### config.mk
export PLATFORM = asap7
export DESIGN_NAME = hdmi_video_framer
export DESIGN_NICKNAME = d
export VERILOG_FILES = /design/src/rtl/hdmi_tx_pkg.sv /design/src/rtl/video_timing_gen.sv /design/src/rtl/hdmi_video_framer.sv
export SDC_FILE = /design/constraint.sdc
export NUM_CORES = 1
export LEC_CHECK = 0
export ABC_AREA = 1
export BUFFER_PORTS_ARGS = -buffer_cell BUFx2_ASAP7_75t_R
export CAP_MARGIN = 20
export CELL_PAD_IN_SITES_DETAIL_PLACEMENT = 1
export CELL_PAD_IN_SITES_GLOBAL_PLACEMENT = 2
export CORE_AREA = 1 1 11.5 11.7
export CORNER = BC
export DETAILED_ROUTE_END_ITERATION = 10
export DIE_AREA = 0 0 12.5 12.7
export PLACE_DENSITY_LB_ADDON = 0.1
export REMOVE_ABC_BUFFERS = 1
export SKIP_LAST_GASP = 1
export SYNTH_ARGS = -nofsm -noshare
export SYNTH_HDL_FRONTEND = slang
export SYNTH_SLANG_ARGS = --single-unit
### constraint.sdc
# times in ps, capacitances in fF
create_clock -name clk_i -period 390 [get_ports clk_i]
set_input_delay 78 -clock clk_i [delete_from_list [all_inputs] [get_ports clk_i]]
set_output_delay 78 -clock clk_i [all_outputs]
set_load 5 [all_outputs]
### src/rtl/hdmi_tx_pkg.sv
// Shared types and default 720p60 timing for the HDMI transmit path.
package hdmi_tx_pkg;

  // Lock state of the stream-to-raster aligner.
  typedef enum logic [0:0] {
    WAIT_SOF,
    LOCKED
  } framer_state_t;

  // One pixel as carried to the three TMDS lanes {2,1,0} = {R,G,B}.
  typedef struct packed {
    logic [7:0] r;
    logic [7:0] g;
    logic [7:0] b;
  } rgb_t;

  // CEA-861 1280x720p60 raster.
  localparam int unsigned H_ACTIVE_720P = 1280;
  localparam int unsigned H_FP_720P     = 110;
  localparam int unsigned H_SYNC_720P   = 40;
  localparam int unsigned H_BP_720P     = 220;
  localparam int unsigned V_ACTIVE_720P = 720;
  localparam int unsigned V_FP_720P     = 5;
  localparam int unsigned V_SYNC_720P   = 5;
  localparam int unsigned V_BP_720P     = 20;

  // Counter width able to hold 0..n-1, never narrower than one bit.
  function automatic int unsigned cnt_width(input int unsigned n);
    return (n > 1) ? $clog2(n) : 1;
  endfunction

endpackage

### src/rtl/video_timing_gen.sv
// Free-running raster counters with active-region and sync decode.
// Decodes are combinational from the counters; the caller registers them.
module video_timing_gen
  import hdmi_tx_pkg::*;
#(
  parameter int unsigned H_ACTIVE = H_ACTIVE_720P,
  parameter int unsigned H_FP     = H_FP_720P,
  parameter int unsigned H_SYNC   = H_SYNC_720P,
  parameter int unsigned H_BP     = H_BP_720P,
  parameter int unsigned V_ACTIVE = V_ACTIVE_720P,
  parameter int unsigned V_FP     = V_FP_720P,
  parameter int unsigned V_SYNC   = V_SYNC_720P,
  parameter int unsigned V_BP     = V_BP_720P,
  parameter int unsigned HCW      = cnt_width(H_ACTIVE + H_FP + H_SYNC + H_BP),
  parameter int unsigned VCW      = cnt_width(V_ACTIVE + V_FP + V_SYNC + V_BP)
) (
  input  logic           clk_i,
  input  logic           rst_n_i,
  output logic [HCW-1:0] h_cnt_o,
  output logic [VCW-1:0] v_cnt_o,
  output logic           active_o,
  output logic           hsync_act_o,
  output logic           vsync_act_o
);

  localparam int unsigned HTot     = H_ACTIVE + H_FP + H_SYNC + H_BP;
  localparam int unsigned VTot     = V_ACTIVE + V_FP + V_SYNC + V_BP;
  localparam int unsigned HsStart  = H_ACTIVE + H_FP;
  localparam int unsigned HsEnd    = H_ACTIVE + H_FP + H_SYNC;
  localparam int unsigned VsStart  = V_ACTIVE + V_FP;
  localparam int unsigned VsEnd    = V_ACTIVE + V_FP + V_SYNC;
  localparam logic [HCW-1:0] HLast = HCW'(HTot - 1);
  localparam logic [VCW-1:0] VLast = VCW'(VTot - 1);

  logic [HCW-1:0] h_cnt_d, h_cnt_q;
  logic [VCW-1:0] v_cnt_d, v_cnt_q;

  // Compare in 32 bits so end-of-range constants equal to the total still fit.
  logic [31:0] h_pos, v_pos;
  assign h_pos = 32'(h_cnt_q);
  assign v_pos = 32'(v_cnt_q);

  // Next raster position: h wraps every line, v wraps every frame.
  always_comb begin
    h_cnt_d = h_cnt_q + 1'b1;
    v_cnt_d = v_cnt_q;
    if (h_cnt_q == HLast) begin
      h_cnt_d = '0;
      v_cnt_d = (v_cnt_q == VLast) ? '0 : v_cnt_q + 1'b1;
    end
  end

  // Raster position state.
  always_ff @(posedge clk_i or negedge rst_n_i) begin
    if (!rst_n_i) begin
      h_cnt_q <= '0;
      v_cnt_q <= '0;
    end else begin
      h_cnt_q <= h_cnt_d;
      v_cnt_q <= v_cnt_d;
    end
  end

  // Region decode for the current position; sync levels are active-high here.
  always_comb begin
    active_o    = (h_pos < H_ACTIVE) && (v_pos < V_ACTIVE);
    hsync_act_o = (h_pos >= HsStart) && (h_pos < HsEnd);
    vsync_act_o = (v_pos >= VsStart) && (v_pos < VsEnd);
  end

  assign h_cnt_o = h_cnt_q;
  assign v_cnt_o = v_cnt_q;

endmodule

### src/rtl/hdmi_video_framer.sv
// Aligns an upstream RGB beat stream (sof/eol framed) onto a free-running
// raster and presents registered pixel, DE and sync to the TMDS lanes.
// Lane 0 control bits carry {vsync, hsync}; lanes 1/2 control are tied low
// outside this block.
module hdmi_video_framer
  import hdmi_tx_pkg::*;
#(
  parameter int unsigned H_ACTIVE   = H_ACTIVE_720P,
  parameter int unsigned H_FP       = H_FP_720P,
  parameter int unsigned H_SYNC     = H_SYNC_720P,
  parameter int unsigned H_BP       = H_BP_720P,
  parameter int unsigned V_ACTIVE   = V_ACTIVE_720P,
  parameter int unsigned V_FP       = V_FP_720P,
  parameter int unsigned V_SYNC     = V_SYNC_720P,
  parameter int unsigned V_BP       = V_BP_720P,
  parameter logic        H_POL      = 1'b1,
  parameter logic        V_POL      = 1'b1,
  parameter logic [23:0] FILL_COLOR = 24'h000000
) (
  input  logic        clk_i,
  input  logic        rst_n_i,
  input  logic [23:0] vid_data_i,
  input  logic        vid_valid_i,
  input  logic        vid_sof_i,
  input  logic        vid_eol_i,
  output logic        vid_ready_o,
  output logic [23:0] px_data_o,
  output logic        px_data_val_o,
  output logic        hsync_o,
  output logic        vsync_o,
  output logic        sync_err_o
);

  localparam int unsigned HCW = cnt_width(H_ACTIVE + H_FP + H_SYNC + H_BP);
  localparam int unsigned VCW = cnt_width(V_ACTIVE + V_FP + V_SYNC + V_BP);

  logic [HCW-1:0] h_cnt;
  logic [VCW-1:0] v_cnt;
  logic           active;
  logic           hsync_act;
  logic           vsync_act;

  video_timing_gen #(
    .H_ACTIVE (H_ACTIVE),
    .H_FP     (H_FP),
    .H_SYNC   (H_SYNC),
    .H_BP     (H_BP),
    .V_ACTIVE (V_ACTIVE),
    .V_FP     (V_FP),
    .V_SYNC   (V_SYNC),
    .V_BP     (V_BP),
    .HCW      (HCW),
    .VCW      (VCW)
  ) u_timing (
    .clk_i       (clk_i),
    .rst_n_i     (rst_n_i),
    .h_cnt_o     (h_cnt),
    .v_cnt_o     (v_cnt),
    .active_o    (active),
    .hsync_act_o (hsync_act),
    .vsync_act_o (vsync_act)
  );

  logic origin;
  logic line_end;
  assign origin   = (h_cnt == '0) && (v_cnt == '0);
  assign line_end = (32'(h_cnt) == H_ACTIVE - 1);

  rgb_t fill_rgb;
  rgb_t beat_rgb;
  assign fill_rgb = rgb_t'(FILL_COLOR);
  assign beat_rgb = rgb_t'(vid_data_i);

  framer_state_t state_d, state_q;
  rgb_t          px_d, px_q;
  logic          de_d, de_q;
  logic          hs_d, hs_q;
  logic          vs_d, vs_q;
  logic          err_d, err_q;
  logic          slot_owned;

  // Ready depends only on state, position and sof, never on valid. While
  // hunting, a sof beat is parked until the frame origin; once locked, a
  // sof away from the origin is refused so it can open the next frame.
  always_comb begin
    if (!rst_n_i) begin
      vid_ready_o = 1'b0;
    end else if (state_q == WAIT_SOF) begin
      vid_ready_o = !vid_sof_i || origin;
    end else begin
      vid_ready_o = active && (origin || !vid_sof_i);
    end
  end

  // Per-slot decision: which pixel to show, whether the stream broke lock.
  always_comb begin
    state_d = state_q;
    px_d    = '0;
    de_d    = active;
    hs_d    = hsync_act ? H_POL : ~H_POL;
    vs_d    = vsync_act ? V_POL : ~V_POL;
    err_d   = 1'b0;

    // A sof beat landing on the origin while hunting is the locking beat
    // and goes through the same checks as any locked slot.
    slot_owned = (state_q == LOCKED) || (origin && vid_valid_i && vid_sof_i);

    if (active) begin
      px_d = fill_rgb;
      if (slot_owned) begin
        if (!vid_valid_i) begin
          err_d = 1'b1;
        end else if (vid_sof_i && !origin) begin
          err_d = 1'b1;
        end else if (!vid_sof_i && origin) begin
          err_d = 1'b1;
        end else if (vid_eol_i != line_end) begin
          err_d = 1'b1;
        end else begin
          px_d = beat_rgb;
        end
        state_d = err_d ? WAIT_SOF : LOCKED;
      end
    end
  end

  // Lock state and all registered outputs.
  always_ff @(posedge clk_i or negedge rst_n_i) begin
    if (!rst_n_i) begin
      state_q <= WAIT_SOF;
      px_q    <= '0;
      de_q    <= 1'b0;
      hs_q    <= ~H_POL;
      vs_q    <= ~V_POL;
      err_q   <= 1'b0;
    end else begin
      state_q <= state_d;
      px_q    <= px_d;
      de_q    <= de_d;
      hs_q    <= hs_d;
      vs_q    <= vs_d;
      err_q   <= err_d;
    end
  end

  assign px_data_o     = px_q;
  assign px_data_val_o = de_q;
  assign hsync_o       = hs_q;
  assign vsync_o       = vs_q;
  assign sync_err_o    = err_q;

endmodule
==> results of run 1 <==
==> cell usage in the layout, fill, tap and decap left out, drive strengths merged <==
cell,n
AND2,8
AND3,8
AND4,2
AND5,1
AO21,4
AO22,2
AOI21,4
BUF,67
DFFASRHQN,50
INV,88
NAND2,24
NAND3,4
NOR2,24
NOR3,29
OA21,5
OA211,1
OAI21,24
OR3,1
OR4,1
OR5,2
TIEHI,50
XNOR2,1
XOR2,8
==> synth_stat cells <==
cell	instances
BUFx6f_ASAP7_75t_R	2
AO22x1_ASAP7_75t_R	2
OR3x1_ASAP7_75t_R	1
AND5x1_ASAP7_75t_R	1
NAND3x1_ASAP7_75t_R	4
OA21x2_ASAP7_75t_R	5
INVx3_ASAP7_75t_R	1
AND3x2_ASAP7_75t_R	1
INVx2_ASAP7_75t_R	1
TIEHIx1_ASAP7_75t_R	1
NOR2x1_ASAP7_75t_R	18
AND4x1_ASAP7_75t_R	2
AOI21x1_ASAP7_75t_R	4
XOR2x2_ASAP7_75t_R	8
AND3x1_ASAP7_75t_R	7
OR4x1_ASAP7_75t_R	1
OA211x2_ASAP7_75t_R	1
NAND2x1_ASAP7_75t_R	17
DFFASRHQNx1_ASAP7_75t_R	50
NOR3x2_ASAP7_75t_R	19
INVx1_ASAP7_75t_R	84
OR5x1_ASAP7_75t_R	2
BUFx12f_ASAP7_75t_R	4
NOR2x2_ASAP7_75t_R	6
AO21x1_ASAP7_75t_R	4
NOR3x1_ASAP7_75t_R	10
OAI21x1_ASAP7_75t_R	24
XNOR2x2_ASAP7_75t_R	1
NAND2x2_ASAP7_75t_R	7
BUFx2_ASAP7_75t_R	2
AND2x2_ASAP7_75t_R	8
==> cell families after synthesis <==
kind of cell              synth area share (%)
buffers and inverters                     11.7
xor gates and xnor gates                  3.20
DFF                                       42.0
other                                   0.0969
AOI/OAI and AO/OA                         9.98
and+or+nand+nor                           33.0
==> state kept, by name, indices dropped and copies added, names as in the netlist <==
signal / count
px_data_o: 24
sync_err_o: 1
hsync_o: 1
u_timing.v_cnt_o: 10
vsync_o: 1
px_data_val_o: 1
state_q: 1
u_timing.h_cnt_o: 11
==> per-layer routing <==
metal	vias up	routed length, um
M7	-	0
M6	0	0
M5	0	49
M4	55	46
M3	103	418
M2	1477	296
M1	1052	-
==> stage by stage <==
stage	std cells	worst slack (ps)
2_1_floorplan	339	32.8
3_3_place_gp	478	131
3_5_place_dp	478	129
4_1_cts	486	81.7
5_1_grt	486	73.0
6_report	486	83.3
==> worst register-to-register path, delay by kind of cell, from the launching register on <==
family                 cells  stage delay, ps
and+or+nand+nor            7             129
DFF                        1              72
buffers and inverters      2              55
AOI/OAI and AO/OA          1              12
==> final cells by class <==
cell class              count  area [sq um]  area share, %
repair buffers             61          4.56           8.55
tie cells                  50          2.19           4.10
well taps                  78          2.27           4.26
clock buffers               6         0.539           1.01
multi-input cells         153          20.8           39.1
clock inverters             2         0.204          0.382
inverters                  86          3.81           7.13
flip-flops and latches     50          19.0           35.5
==> power by group <==
part           total [mW]  internal, mW  switching [mW]  leakage [nW]
registers           0.108         0.108               0          5.10
logic              0.0279       0.00713          0.0208          17.6
clock network       0.103        0.0342          0.0691         0.533
total               0.239         0.150          0.0898          23.2
==> worst min-delay path by stage <==
stage                                              from                       endpoint  slack, ps  depth (start not counted)
after floorplan           u_timing.h_cnt_o[0]$_DFF_PN0_  u_timing.h_cnt_o[0]$_DFF_PN0_         40                          0
after global placement    u_timing.h_cnt_o[0]$_DFF_PN0_  u_timing.h_cnt_o[0]$_DFF_PN0_         46                          0
after detailed placement  u_timing.h_cnt_o[0]$_DFF_PN0_  u_timing.h_cnt_o[0]$_DFF_PN0_         45                          0
after CTS                                 vid_data_i[1]         px_data_o[1]$_DFF_PN0_         41                          3
after global routing                      vid_data_i[1]         px_data_o[1]$_DFF_PN0_         38                          3
final                                     vid_data_i[1]         px_data_o[1]$_DFF_PN0_         41                          3
==> results.txt, run 1 <==
----------------------------------------------------
[Outcome]
  Status ... completed

[Global routing]
  Global routing usage on M2 ... 13.8%
  Overall fraction of global-route tracks in use ... 6.75%
  Maximum number of pins on one net before global-route repair ... 51
  Final global-route overflow total ... 0
  Busiest layer in global routing ... M3
  GR Layer Usage M3 ... 14.2%
  Number of global-route vias before repair ... 2872
  Global-route wire length before repair ... 1350 um
  Global routing usage on M4 ... 2.15%

[Timing]
  Fmax ... 3260 MHz
  Worst-case headroom to the max-slew limit ... 60.7%
  Number of setup violations in the final report ... 0
  Worst Clk Skew ... 6.31 ps
  Slew Viols, Final ... 0
  Slew of the pin with the lowest slew margin ... 126 ps
  RSZ-0062 raised after global routing ... no
  Post-layout minimum cycle time ... 307 ps
  Setup TNS ... 0 ps
  Final hold slack ... 41.1 ps
  Post-route clock period utilization ... 78.6%
  Endpoints failing hold ... 0

[Cells and area]
  Number of nets in the layout ... 436
  Fraction of the core area covered by cells at the end of the flow ... 48.6%
  Area growth syn-to-layout ... 18.2%
  Fraction of final layout cells sized beyond drive strength 1 ... 31.1%
  Layout filler cell count ... 753
  Layout Cell Area excl Fill ... 53.4 sq um
  Antenna diode count ... 0

[Clocking]
  Library cell used as clock root buffer ... BUFx2_ASAP7_75t_R
  Number of buffers created by CTS ... 5
  CTS tree ... done
  CTS Hold Buffers Added ... 0
  Number of H-tree branching levels ... 2
  Clock latency on the worst-skew pair ... 46 ps
  Buffers inserted during post-CTS setup optimization ... 0
  Clk pin slew, worst setup/hold paths ... 38 ps
  PostCTS Resize Cnt ... 0
  CTS sink cnt ... 50
  Maximum root-to-sink buffer count ... 2

[Die]
  Area of the die ... 159 sq um
  Die boundary height ... 12.7 um
  # rows ... 39
  Die outline width ... 12.5 um
  IO Count ... 58
  Initial cell density of the core ... 41.1%
  Core footprint ... 110 sq um

[Yosys]
  Cell taking the most area after synthesis ... DFFASRHQNx1_ASAP7_75t_R
  Share of synthesized area occupied by flip-flops and latches ... 42.0%
  Synth area leaders ... DFFASRHQNx1_ASAP7_75t_R, NOR3x2_ASAP7_75t_R, INVx1_ASAP7_75t_R
  Average size of a mapped cell ... 0.151 sq um
  Mapped Area ... 45.1 sq um
  Area share of the leading cell type in the synthesized netlist ... 42.0%
  FF+latch count, synth ... 50
  Number of warnings printed during yosys synthesis ... 1
  Count of distinct cell types in the synthesized netlist ... 31
  Number of instances in the synthesized netlist ... 298

[Place]
  Number of port buffers ... 57
  Gpl congestion ... 0.511
  Cell area after placement ... 52.6 sq um
  Final HPWL DP ... 631 um

[Critical path]
  Maximum single-stage delay on the critical path ... 57 ps
  End of the critical path ... vid_ready_o
  Startpoint of the lowest-slack register-to-register path ... u_timing.h_cnt_o[4]$_DFF_PN0_
  Startpoint-to-endpoint class of the critical path ... flop to output port
  Launch point of the worst path ... u_timing.v_cnt_o[8]$_DFFE_PN0P_
  R2R Setup Slk ... 122 ps
  Depth of the critical timing path with buffers and inverters included ... 6
  Register-to-Register Path Depth ... 10
  Count of buffer and inverter cells on the critical path ... 2
  Cell class contributing the biggest share of worst-path delay ... flip-flops
  Critical Path End Type ... output port
  Cells traversed along the worst timing path ... INVx1 -> AO22x1 -> AO21x1 -> NAND2x1 -> AND3x1 -> BUFx2
  Slowest cell on the critical path ... DFFASRHQNx1_ASAP7_75t_R
  Critical path data required time ... 312 ps
  Maximum fanout along the worst path ... 4
  Arrival time at the worst endpoint ... 229 ps
  Capturing point of the worst reg2reg path ... sync_err_o$_DFF_PN0_
  Startpoint class of the critical path ... flop

[Routing]
  Remaining DRCs ... 0
  Antenna viol nets, final ... 0
  Drt pass-1 iters ... 3
  Final wirelength ... 811 um
  Iteration-0 DRC Markers ... 89
  DR WL/cell ... 1.67 um
  Number of vias per cell after detailed routing ... 5.53
  Vias ... 2687

[Flow run]
  Number of maximum-capacitance violations ... 0

[Pwr]
  Total power ... 0.239 mW
  Leak Pwr ... 23.2 nW
  Pwr Density ... 4490 nW/um^2
  Maximum resistive drop on vdd ... 2150 uV

[Hold path]
  Class of the tightest hold or removal check ... primary input to flop

----------------------------------------------------
No activity file was read; power rests on OpenSTA's default activity.
==> run 2, diff against run 1 <==
Settings changed: ABC_AREA 1 to 0, CORE_AREA 1 1 11.5 11.7 to 1 1 11.1 11.3, DIE_AREA 0 0 12.5 12.7 to 0 0 12.1 12.3.
Clock period 390 ps to 285 ps, I/O delays scaled along.
==> results.txt, run 2 <==
----------------------------------------------------
[Outcome]
  Status ... completed

[Cells and area]
  Commonest cells after routing, fill and taps aside ... BUFx2_ASAP7_75t_R, DFFASRHQNx1_ASAP7_75t_R, TIEHIx1_ASAP7_75t_R, INVx1_ASAP7_75t_R, AND3x1_ASAP7_75t_R
  Flip-flop count of the largest register, all copies and words added ... 24
  Most common cell after layout, fill and taps aside ... BUFx2_ASAP7_75t_R
  Number of nets in the layout ... 389
  Antenna diode count ... 0
  Area growth syn-to-layout ... 25.0%
  Fraction of final layout cells sized beyond drive strength 1 ... 34.3%
  Final instance count without filler cells ... 435
  Fraction of the core area covered by cells at the end of the flow ... 45.6%

[Yosys]
  Ranking of synthesized cells by instance count ... DFFASRHQNx1_ASAP7_75t_R, INVx1_ASAP7_75t_R, AND3x1_ASAP7_75t_R
  Cell taking the most area after synthesis ... DFFASRHQNx1_ASAP7_75t_R
  Number of warnings printed during yosys synthesis ... 1
  Area share of the leading cell type in the synthesized netlist ... 51.8%
  Average size of a mapped cell ... 0.148 sq um
  Most used DFF post-synth ... DFFASRHQNx1_ASAP7_75t_R
  Share of synthesized area occupied by flip-flops and latches ... 51.8%
  Number of instances in the synthesized netlist ... 247
  Mapped Area ... 36.6 sq um
  Synth area leaders ... DFFASRHQNx1_ASAP7_75t_R, AND3x1_ASAP7_75t_R, INVx1_ASAP7_75t_R
  Most frequent cell after synthesis ... DFFASRHQNx1_ASAP7_75t_R
  FFs w/ async S/R, synth ... 100%
  Count of distinct cell types in the synthesized netlist ... 31
  FF+latch count, synth ... 50

[Critical path]
  Launch point of the worst path ... u_timing.v_cnt_o[8]$_DFFE_PN0P_
  Startpoint class of the critical path ... flop
  Maximum fanout along the worst path ... 5
  Slowest cell on the critical path ... DFFASRHQNx1_ASAP7_75t_R
  Arrival time at the worst endpoint ... 218 ps
  R2R Setup Slk ... 34 ps
  Capturing point of the worst reg2reg path ... px_data_o[11]$_DFF_PN0_
  Maximum single-stage delay on the critical path ... 57 ps
  Register-to-Register Path Depth ... 6
  Count of buffer and inverter cells on the critical path ... 2
  Critical Path End Type ... output port
  Startpoint-to-endpoint class of the critical path ... flop to output port
  Critical path data required time ... 228 ps
  Cells traversed along the worst timing path ... INVx1 -> OR4x1 -> OA222x2 -> NOR2x1 -> NOR3x1 -> BUFx3
  Startpoint of the lowest-slack register-to-register path ... u_timing.h_cnt_o[1]$_DFF_PN0_
  Cell class contributing the biggest share of worst-path delay ... simple AND/OR/NAND/NOR gates

[Global routing]
  Maximum number of pins on one net before global-route repair ... 51
  Number of global-route vias before repair ... 2446
  Final global-route overflow total ... 0
  Global-route wire length before repair ... 1170 um
  Overall fraction of global-route tracks in use ... 6.02%

[Timing]
  RSZ-0062 raised after global routing ... no
  Slew of the pin with the lowest slew margin ... 153 ps
  Fmax ... 3640 MHz
  Worst-case headroom to the max-slew limit ... 52.2%
  Number of setup violations in the final report ... 0
  Setup TNS ... 0 ps
  Endpoints failing hold ... 0
  Slew Viols, Final ... 0
  Post-layout minimum cycle time ... 275 ps
  Worst Clk Skew ... 4.46 ps
  Post-route clock period utilization ... 96.5%

[Routing]
  Vias ... 2526
  Routed length on M3 ... 344 um
  Remaining DRCs ... 0
  Drt pass-1 iters ... 3
  Final wirelength ... 714 um
  DR WL/cell ... 1.64 um
  Iteration-0 DRC Markers ... 38
  Antenna viol nets, final ... 0
  M4 Routed Length ... 38 um
  Number of vias per cell after detailed routing ... 5.81
  M2 routed wirelength after detailed routing ... 300 um

[Die]
  Initial cell density of the core ... 36.5%
  IO Count ... 58
  Area of the die ... 149 sq um
  Die boundary height ... 12.3 um
  Core footprint ... 100 sq um
  # rows ... 37
  Die outline width ... 12.1 um

[Place]
  Number of port buffers ... 57
  Number of cells after detailed placement ... 417
  Final HPWL DP ... 531 um
  Gpl congestion ... 0.521

[Pwr]
  Total power ... 0.306 mW
  Pwr Density ... 6690 nW/um^2
  Maximum resistive drop on vdd ... 1940 uV
  Leak Pwr ... 22.7 nW

[Hold path]
  Class of the tightest hold or removal check ... primary input to flop
  Worst hold path depth ... 2
  End point of the most critical hold path ... px_data_o[7]$_DFF_PN0_
  Hold Crit Start ... vid_data_i[7]

[Clocking]
  CTS tree ... done
  CTS Hold Buffers Added ... 0
  Library cell used as clock root buffer ... BUFx2_ASAP7_75t_R
  CTS sink cnt ... 50
  Clk pin slew, worst setup/hold paths ... 34 ps
  Number of H-tree branching levels ... 2
  Clock latency on the worst-skew pair ... 43 ps
  Maximum root-to-sink buffer count ... 2
  Number of buffers created by CTS ... 5

[Flow run]
  Number of maximum-capacitance violations ... 0

----------------------------------------------------
## run 2: how the worst max path moves through the flow
stage / slack (ps) / endpoint / cells after the start
2_1_floorplan: 50 / px_data_o[11]$_DFF_PN0_ / 5
3_3_place_gp: 46 / px_data_o[12]$_DFF_PN0_ / 5
3_5_place_dp: 44 / px_data_o[11]$_DFF_PN0_ / 5
4_1_cts: 0.03 / vid_ready_o / 6
5_1_grt: 0.3 / vid_ready_o / 6
6_report: 10 / vid_ready_o / 6
## run 2: worst register-to-register path: cells and delay by family (launching register included)
kind,cells,stage delay [ps]
XOR/XNOR,1,28
flip-flops,1,49
buffers and inverters,1,21
AND/OR/NAND/NOR,4,140
## run 2: what timing repair did
| action | in CTS | in global routing |
|---|---|---|
| hold endpoints to repair | 0 | 0 |
| pin swaps | 0 | 1 |
| endpoints found under the setup margin | 1 | 1 |
| setup buffers | 3 | 7 |
| resized for setup | 0 | 3 |
## run 2: logic make-up after synthesis
kind of cell / count (synthesis) / synth area share (%)
simple gates: 98 / 25.5
buf+inv: 62 / 9.72
flops: 50 / 51.8
xor+xnor: 9 / 3.94
other cells: 1 / 0.119
compound gates: 27 / 8.96
## run 2: layout make-up
type                    count  area [sq um]
repair buffers             73          5.63
fillers                   679          54.6
clock buffers               6         0.539
multi-input cells         134          14.1
tie cells                  50          2.19
flip-flops and latches     50          19.0
clock inverters             2         0.146
inverters                  46          2.01
well taps                  74          2.16
## run 2: layer usage
metal	track usage (%)	part of all wire (%)	vias up
M4	1.41	5.3	30
M7	0	0	-
M6	0	0	0
M5	1.90	4.2	0
M3	11.9	48	100
M2	14.2	42	1401
M1	-	-	995
## run 2: through the flow
stage / cell area (sq um) / hold WS (ps) / worst slack, ps
2_1_floorplan: 37.2 / 40.1 / 49.6
3_3_place_gp: 44.0 / 49.9 / 46.5
3_5_place_dp: 44.0 / 50.5 / 44.2
4_1_cts: 45.0 / 18.8 / 0.0279
5_1_grt: 45.8 / 16.1 / 0.320
6_report: 45.8 / 19.6 / 9.95
## run 2: power by group
part / switching (mW) / internal, mW
registers: 0 / 0.148
logic: 0.0179 / 0.00894
clock network: 0.0871 / 0.0442
total: 0.105 / 0.201
